## config.mk

```make
export PLATFORM = asap7
export DESIGN_NAME = alu_arbiter_flat
export DESIGN_NICKNAME = d
export VERILOG_FILES = /design/src/rtl/alu_arbiter_if.sv /design/src/rtl/alu_arbiter.sv /design/src/flat_wrapper.sv
export SDC_FILE = /design/constraint.sdc
export NUM_CORES = 1
export LEC_CHECK = 0
export BUFFER_PORTS_ARGS = -buffer_cell BUFx2_ASAP7_75t_R
export CORE_AREA = 1 1 24.1 24.3
export CORNER = BC
export DETAILED_ROUTE_END_ITERATION = 16
export DIE_AREA = 0 0 25.1 25.3
export GPL_TIMING_DRIVEN = 0
export MAX_ROUTING_LAYER = M5
export REMOVE_ABC_BUFFERS = 1
export SYNTH_ARGS = -nofsm -noshare
export SYNTH_HDL_FRONTEND = slang
export SYNTH_SLANG_ARGS = --single-unit
```

## constraint.sdc

```tcl
# times in ps, capacitances in fF
create_clock -name i_Clk -period 230 [get_ports i_Clk]
set_clock_uncertainty 5 [all_clocks]
set_input_delay 23 -clock i_Clk [delete_from_list [all_inputs] [get_ports i_Clk]]
set_output_delay 23 -clock i_Clk [all_outputs]
set_load 5 [all_outputs]
```

## src/rtl/alu_arbiter_if.sv

```systemverilog
// alu_arbiter_if: request, ALU-drive and response signals shared by the
// two requesters, the arbiter and the core ALU instance.
// The slave modport is the arbiter's view; the master modport is the view of
// whatever drives requests, returns ALU results and consumes responses.
interface alu_arbiter_if #(
  parameter int XLEN = 64
);
  logic [1:0]      i_ReqValid;
  logic [1:0]      o_ReqReady;
  logic [3:0]      i_ReqALUctl0;
  logic [3:0]      i_ReqALUctl1;
  logic [XLEN-1:0] i_ReqRs1_0;
  logic [XLEN-1:0] i_ReqRs1_1;
  logic [XLEN-1:0] i_ReqRs2_0;
  logic [XLEN-1:0] i_ReqRs2_1;
  logic [XLEN-1:0] i_ReqImm0;
  logic [XLEN-1:0] i_ReqImm1;
  logic            i_ReqALUsrc0;
  logic            i_ReqALUsrc1;
  logic [3:0]      o_ALUctl;
  logic [XLEN-1:0] o_Rs1;
  logic [XLEN-1:0] o_Rs2;
  logic [XLEN-1:0] o_Immediate;
  logic            o_ALUsrc;
  logic [XLEN-1:0] i_Result;
  logic [1:0]      o_RspValid;
  logic [1:0]      i_RspReady;
  logic [XLEN-1:0] o_RspResult;
  logic            o_RspZero;

  modport slave (
    input  i_ReqValid, i_ReqALUctl0, i_ReqALUctl1,
           i_ReqRs1_0, i_ReqRs1_1, i_ReqRs2_0, i_ReqRs2_1,
           i_ReqImm0, i_ReqImm1, i_ReqALUsrc0, i_ReqALUsrc1,
           i_Result, i_RspReady,
    output o_ReqReady, o_ALUctl, o_Rs1, o_Rs2, o_Immediate, o_ALUsrc,
           o_RspValid, o_RspResult, o_RspZero
  );

  modport master (
    output i_ReqValid, i_ReqALUctl0, i_ReqALUctl1,
           i_ReqRs1_0, i_ReqRs1_1, i_ReqRs2_0, i_ReqRs2_1,
           i_ReqImm0, i_ReqImm1, i_ReqALUsrc0, i_ReqALUsrc1,
           i_Result, i_RspReady,
    input  o_ReqReady, o_ALUctl, o_Rs1, o_Rs2, o_Immediate, o_ALUsrc,
           o_RspValid, o_RspResult, o_RspZero
  );
endinterface

```

## src/rtl/alu_arbiter.sv

```systemverilog
// alu_arbiter: shares the core ALU between the execute stage (requester 0)
// and the address-generation/CSR unit (requester 1). Round-robin grant,
// combinational operand mux to the ALU, one-entry response register.
// Optional performance counters are enabled with `define ALU_ARB_PERF_EN.
module alu_arbiter #(
  parameter int XLEN = 64
`ifdef ALU_ARB_PERF_EN
  ,
  parameter int CNT_W = 32
`endif
) (
  input  logic            i_Clk,
  input  logic            i_Rst,
  alu_arbiter_if.slave    bus
`ifdef ALU_ARB_PERF_EN
  ,
  output logic [CNT_W-1:0] o_OpCount,
  output logic [CNT_W-1:0] o_ConflictCount
`endif
);

  logic            rr_last;
  logic            rsp_busy;
  logic            rsp_id;
  logic [XLEN-1:0] rsp_result;
  logic            rsp_zero;
  logic [1:0]      grant;
  logic [1:0]      req_ready;
  logic [1:0]      accept;
  logic            slot_free;
  logic            acc_any;
  logic            acc_id;

  // Round-robin grant: a lone requester wins, contention goes to the one not served last.
  always_comb begin
    grant = bus.i_ReqValid;
    if (bus.i_ReqValid == 2'b11) begin
      grant = rr_last ? 2'b01 : 2'b10;
    end
  end

  // The response slot can take a new result if empty or being drained this cycle.
  assign slot_free      = ~rsp_busy | bus.i_RspReady[rsp_id];
  assign req_ready      = (slot_free & ~i_Rst) ? grant : 2'b00;
  assign accept         = bus.i_ReqValid & req_ready;
  assign acc_any        = |accept;
  assign acc_id         = accept[1];
  assign bus.o_ReqReady = req_ready;

  // Operand mux: granted requester drives the ALU; idle drives the ALU default op.
  always_comb begin
    bus.o_ALUctl    = 4'hF;
    bus.o_Rs1       = '0;
    bus.o_Rs2       = '0;
    bus.o_Immediate = '0;
    bus.o_ALUsrc    = 1'b0;
    if (grant == 2'b01) begin
      bus.o_ALUctl    = bus.i_ReqALUctl0;
      bus.o_Rs1       = bus.i_ReqRs1_0;
      bus.o_Rs2       = bus.i_ReqRs2_0;
      bus.o_Immediate = bus.i_ReqImm0;
      bus.o_ALUsrc    = bus.i_ReqALUsrc0;
    end else if (grant == 2'b10) begin
      bus.o_ALUctl    = bus.i_ReqALUctl1;
      bus.o_Rs1       = bus.i_ReqRs1_1;
      bus.o_Rs2       = bus.i_ReqRs2_1;
      bus.o_Immediate = bus.i_ReqImm1;
      bus.o_ALUsrc    = bus.i_ReqALUsrc1;
    end
  end

  // Response register: reload on accept (even while draining), otherwise clear on completion.
  always_ff @(posedge i_Clk) begin
    if (i_Rst) begin
      rr_last    <= 1'b1;
      rsp_busy   <= 1'b0;
      rsp_id     <= 1'b0;
      rsp_result <= '0;
      rsp_zero   <= 1'b0;
    end else if (acc_any) begin
      rr_last    <= acc_id;
      rsp_busy   <= 1'b1;
      rsp_id     <= acc_id;
      rsp_result <= bus.i_Result;
      rsp_zero   <= (bus.i_Result == '0);
    end else if (rsp_busy && bus.i_RspReady[rsp_id]) begin
      rsp_busy   <= 1'b0;
    end
  end

  assign bus.o_RspValid  = rsp_busy ? (rsp_id ? 2'b10 : 2'b01) : 2'b00;
  assign bus.o_RspResult = rsp_result;
  assign bus.o_RspZero   = rsp_zero;

`ifdef ALU_ARB_PERF_EN
  // Performance counters: accepted operations and cycles with both requesters waiting.
  always_ff @(posedge i_Clk) begin
    if (i_Rst) begin
      o_OpCount       <= '0;
      o_ConflictCount <= '0;
    end else begin
      if (acc_any) begin
        o_OpCount <= o_OpCount + 1'b1;
      end
      if (bus.i_ReqValid == 2'b11) begin
        o_ConflictCount <= o_ConflictCount + 1'b1;
      end
    end
  end
`endif

endmodule
```

## src/flat_wrapper.sv

```systemverilog
// flat-port wrapper written by rule: the top's interface ports become plain ports
module alu_arbiter_flat 
#(
  parameter int XLEN = 64

)
  (i_Clk, i_Rst, bus_i_ReqValid, bus_i_ReqALUctl0, bus_i_ReqALUctl1, bus_i_ReqRs1_0, bus_i_ReqRs1_1, bus_i_ReqRs2_0, bus_i_ReqRs2_1, bus_i_ReqImm0, bus_i_ReqImm1, bus_i_ReqALUsrc0, bus_i_ReqALUsrc1, bus_i_Result, bus_i_RspReady, bus_o_ReqReady, bus_o_ALUctl, bus_o_Rs1, bus_o_Rs2, bus_o_Immediate, bus_o_ALUsrc, bus_o_RspValid, bus_o_RspResult, bus_o_RspZero);
  alu_arbiter_if #(.XLEN(XLEN)) bus_i ();
  input  logic i_Clk;
  input  logic i_Rst;
  input wire logic [$bits(bus_i.i_ReqValid)-1:0] bus_i_ReqValid;
  input wire logic [$bits(bus_i.i_ReqALUctl0)-1:0] bus_i_ReqALUctl0;
  input wire logic [$bits(bus_i.i_ReqALUctl1)-1:0] bus_i_ReqALUctl1;
  input wire logic [$bits(bus_i.i_ReqRs1_0)-1:0] bus_i_ReqRs1_0;
  input wire logic [$bits(bus_i.i_ReqRs1_1)-1:0] bus_i_ReqRs1_1;
  input wire logic [$bits(bus_i.i_ReqRs2_0)-1:0] bus_i_ReqRs2_0;
  input wire logic [$bits(bus_i.i_ReqRs2_1)-1:0] bus_i_ReqRs2_1;
  input wire logic [$bits(bus_i.i_ReqImm0)-1:0] bus_i_ReqImm0;
  input wire logic [$bits(bus_i.i_ReqImm1)-1:0] bus_i_ReqImm1;
  input wire logic [$bits(bus_i.i_ReqALUsrc0)-1:0] bus_i_ReqALUsrc0;
  input wire logic [$bits(bus_i.i_ReqALUsrc1)-1:0] bus_i_ReqALUsrc1;
  input wire logic [$bits(bus_i.i_Result)-1:0] bus_i_Result;
  input wire logic [$bits(bus_i.i_RspReady)-1:0] bus_i_RspReady;
  output wire logic [$bits(bus_i.o_ReqReady)-1:0] bus_o_ReqReady;
  output wire logic [$bits(bus_i.o_ALUctl)-1:0] bus_o_ALUctl;
  output wire logic [$bits(bus_i.o_Rs1)-1:0] bus_o_Rs1;
  output wire logic [$bits(bus_i.o_Rs2)-1:0] bus_o_Rs2;
  output wire logic [$bits(bus_i.o_Immediate)-1:0] bus_o_Immediate;
  output wire logic [$bits(bus_i.o_ALUsrc)-1:0] bus_o_ALUsrc;
  output wire logic [$bits(bus_i.o_RspValid)-1:0] bus_o_RspValid;
  output wire logic [$bits(bus_i.o_RspResult)-1:0] bus_o_RspResult;
  output wire logic [$bits(bus_i.o_RspZero)-1:0] bus_o_RspZero;
  assign bus_i.i_ReqValid = bus_i_ReqValid;
  assign bus_i.i_ReqALUctl0 = bus_i_ReqALUctl0;
  assign bus_i.i_ReqALUctl1 = bus_i_ReqALUctl1;
  assign bus_i.i_ReqRs1_0 = bus_i_ReqRs1_0;
  assign bus_i.i_ReqRs1_1 = bus_i_ReqRs1_1;
  assign bus_i.i_ReqRs2_0 = bus_i_ReqRs2_0;
  assign bus_i.i_ReqRs2_1 = bus_i_ReqRs2_1;
  assign bus_i.i_ReqImm0 = bus_i_ReqImm0;
  assign bus_i.i_ReqImm1 = bus_i_ReqImm1;
  assign bus_i.i_ReqALUsrc0 = bus_i_ReqALUsrc0;
  assign bus_i.i_ReqALUsrc1 = bus_i_ReqALUsrc1;
  assign bus_i.i_Result = bus_i_Result;
  assign bus_i.i_RspReady = bus_i_RspReady;
  assign bus_o_ReqReady = bus_i.o_ReqReady;
  assign bus_o_ALUctl = bus_i.o_ALUctl;
  assign bus_o_Rs1 = bus_i.o_Rs1;
  assign bus_o_Rs2 = bus_i.o_Rs2;
  assign bus_o_Immediate = bus_i.o_Immediate;
  assign bus_o_ALUsrc = bus_i.o_ALUsrc;
  assign bus_o_RspValid = bus_i.o_RspValid;
  assign bus_o_RspResult = bus_i.o_RspResult;
  assign bus_o_RspZero = bus_i.o_RspZero;
  alu_arbiter #(.XLEN(XLEN)) u_core (.i_Clk(i_Clk), .i_Rst(i_Rst), .bus(bus_i));
endmodule
```

==> flow_metrics.env <==
export IMPL_cap_violations=0
export IMPL_finalSetupViolations=173
export IMPL_drt_wl_total_mm=6.16
export IMPL_start_util=0.133
export IMPL_p_int_mw=1.41
export IMPL_synth_top_cell_area_share=0.355
export IMPL_viasPerCell=7.39
export IMPL_yosysSeqAreaShare=0.278
export IMPL_cts_root_buf="BUFx8"
export IMPL_drv_slew=0
export IMPL_rsz0062_at_grt="yes"
export IMPL_worstMarginPinSlew_ps=130
export IMPL_ys_warn_count=1
export IMPL_place_congestion=0.787
export IMPL_clock_sinks=68
export IMPL_dieArea_um2=635
export IMPL_violations="setup timing"
export IMPL_drc_errors=0
export IMPL_wl_per_cell_um=4.12
export IMPL_outcome="finished with violations"
export IMPL_rows=86
export IMPL_ys_seq_elements=68
export IMPL_r2r_end="u_core.bus.o_RspResult[0]"
export IMPL_fin_util=0.289
export IMPL_path_class="reg -> out"
export IMPL_port_buffers=729
export IMPL_min_from="i_Rst"
export IMPL_reg2reg_depth=6
export IMPL_pin_count=730
export IMPL_power_density_mw_per_mm2=14400
export IMPL_ys_types=24
export IMPL_die_w_um=25.1
export IMPL_hold_end="u_core.bus.o_RspZero"
export IMPL_cp_required_ps=202
export IMPL_n_fill_cell=2345
export IMPL_grt_overflow_total=0
export IMPL_core_um2=535
export IMPL_synthTopCellsByArea="AO22x1, DFFHQNx1, OA211x2, OR3x1, BUFx2"
export IMPL_grt_max_degree=72
export IMPL_vias=11000
export IMPL_pre_cts_slack_ps=-101
export IMPL_synth_area_um2=71.3
export IMPL_syn_avg_cell_area_um2=0.125
export IMPL_r2r_start="u_core.rsp_id"
export IMPL_drt_pass1_iter_count=4
export IMPL_netSwitchingPower_mw=0.813
export IMPL_switching_share=0.365
export IMPL_hold_viol=0
export IMPL_drt_iter0_drc=206
export IMPL_h_tree_depth=3
export IMPL_grt_pass1_wl_mm=8.03
export IMPL_grt_pass1_vias=10300
export IMPL_arrival_ps=229
export IMPL_finalCritPeriodShare=1.12
export IMPL_end_kind="output port"
export IMPL_fp_dieH_um=25.3
export IMPL_cts_tree="done"
export IMPL_synthCells=572
export IMPL_synth_area_leader_cell="AO22x1"
export IMPL_r2r_slack_ps=21
export IMPL_antenna_cells=0
export IMPL_path_clk_slew_ps=12
export IMPL_startpoint_type="flip-flop"
export IMPL_max_freq_mhz=3890
export IMPL_syn2layout_area_growth_pct=117
export IMPL_fin_ws_ps=-27.1
export IMPL_whs_path_depth=3
export IMPL_fin_hold_ws_ps=1.80
export IMPL_clk_path_buf_depth=2
export IMPL_grt_total_usage=0.143
export IMPL_nets=1784
export IMPL_dp_hpwl_mm=4.84
export IMPL_comb_power_share=0.585
export IMPL_drive_gt1_frac=0.787
export IMPL_hold_path_class="in -> reg"
export IMPL_relSlewSlack=0.593
export IMPL_seqPwrFrac=0.228
export IMPL_dp_cells=1417
export IMPL_cts_made_buffers=9
export IMPL_clock_power_share=0.187
export IMPL_leakagePower_nw=97.4
export IMPL_power_mw=2.23
export IMPL_fin_crit_ps=257
export IMPL_crit_fanout=10
export IMPL_antenna_left=0
export IMPL_clk_latency_ps=40
export IMPL_vdd_ir_drop_max_mv=4.73
export IMPL_final_cell_count_no_fill=1495
-- area by class of cell --
class | count | area [um^2] | share of cell area
timing repair buffer | 805 | 78.8 | 0.509
clock buffer | 13 | 2.19 | 0.0141
inverter | 70 | 3.11 | 0.0201
tap | 172 | 5.02 | 0.0324
sequential | 68 | 19.8 | 0.128
multi-input combinational | 366 | 45.7 | 0.295
clock inverter | 1 | 0.0729 | 0.000471
-- registers in the layout, summed over array words and instances, names as in the netlist --
name,flops
u_core.bus.o_RspResult,64
u_core.bus.o_RspZero,1
u_core.rr_last,1
u_core.rsp_busy,1
u_core.rsp_id,1
-- critical path: stages (launching register included) --
cell and delay, ps:
DFFHQNx2 46, AOI21x1 14, BUFx12 24, BUFx12f 14
BUFx12f 15, BUFx12f 18, AO22x2 25, BUFx6f 18
-- cell usage in the layout (no fill, tap or decap), types with 2 or more instances in the layout --
cell      Yosys  layout
INVx1        68      68
BUFx2        68     538
OA21x2        3       3
BUFx4         0       4
BUFx4f        0       6
OR5x1         8       8
OA22x2        4       4
OR4x1         9       9
OAI21x1       3       4
AOI21x1       1       2
BUFx8         0       9
BUFx12        0       4
BUFx10        0       5
BUFx3         2      61
BUFx12f       0      29
DFFHQNx1     68      67
INVx3         0       2
BUFx6f        0     159
AND2x2        3       2
NOR2x1        2       2
OR3x1        66      66
AO22x2        0     143
BUFx16f       0       3
OA211x2      64      64
AO22x1      193      50
-- power groups by stage --
stage               sequential, mW  combinational [mW]  clock [mW]
global route                 0.510                1.34       0.436
global placement             0.521                1.00           0
CTS                          0.509                1.27       0.422
detailed placement           0.521               0.986           0
floorplan                    0.520               0.532           0
finish                       0.508                1.30       0.417
-- cell families after synthesis --
family / after synthesis / synth area share
AOI/OAI and AO/OA: 273 / 0.489
buffers and inverters: 140 / 0.115
DFF: 68 / 0.278
and+or+nand+nor: 91 / 0.117
-- stage by stage --
stage | cell area (um^2) | setup TNS, ps
finish | 155 | -2418
CTS | 152 | -2567
global route | 155 | -3590
floorplan | 66.2 | -30068
detailed placement | 128 | -10031
global placement | 124 | -55732
-- repair_timing --
action / CTS / global route
gates resized for setup: 634 / 85
setup buffers: 22 / 6
hold buffers: 0 / 0
endpoints found under the setup margin: 259 / 194
gates cloned: 35 / 7
pin swaps: 48 / 24
-- layer usage --
| metal | wire length (um) | share of wire | global-route usage | vias to the layer above |
|---|---|---|---|---|
| M1 | - | - | - | 3729 |
| M7 | 0 | 0 | - | - |
| M4 | 1200 | 0.19 | 0.0990 | 536 |
| M5 | 895 | 0.15 | 0.0910 | 0 |
| M6 | 0 | 0 | - | 0 |
| M2 | 1890 | 0.31 | 0.199 | 5447 |
| M3 | 2180 | 0.35 | 0.167 | 1336 |
-- synthesized netlist by cell type, drive strengths merged --
library cell    n
AO221           1
OA22            4
INV            70
AO32            1
NOR2            2
BUF            70
OR5             9
OR4             9
OAI21           3
AO21            1
OA21            3
NAND2           1
AO211           1
OR3            66
AND3            1
AOI21           1
DFFHQN         68
AND2            3
AO22          193
AOI211          1
OA211          64
-- how the worst max path moves through the flow --
stage	start	endpoint	slack, ps	cells past startpoint
floorplan	u_core.rr_last	bus_o_ALUsrc	-122	2
global placement	bus_i_ReqValid[0]	bus_o_Rs1[52]	-262	5
detailed placement	i_Rst	u_core.bus.o_RspResult[0]	-101	7
CTS	u_core.rr_last	bus_o_Rs1[52]	-23	7
global route	u_core.rr_last	bus_o_Rs1[52]	-31	7
finish	u_core.rr_last	bus_o_Rs1[17]	-27	7
Note: power is estimated with default switching activity, not from simulation.
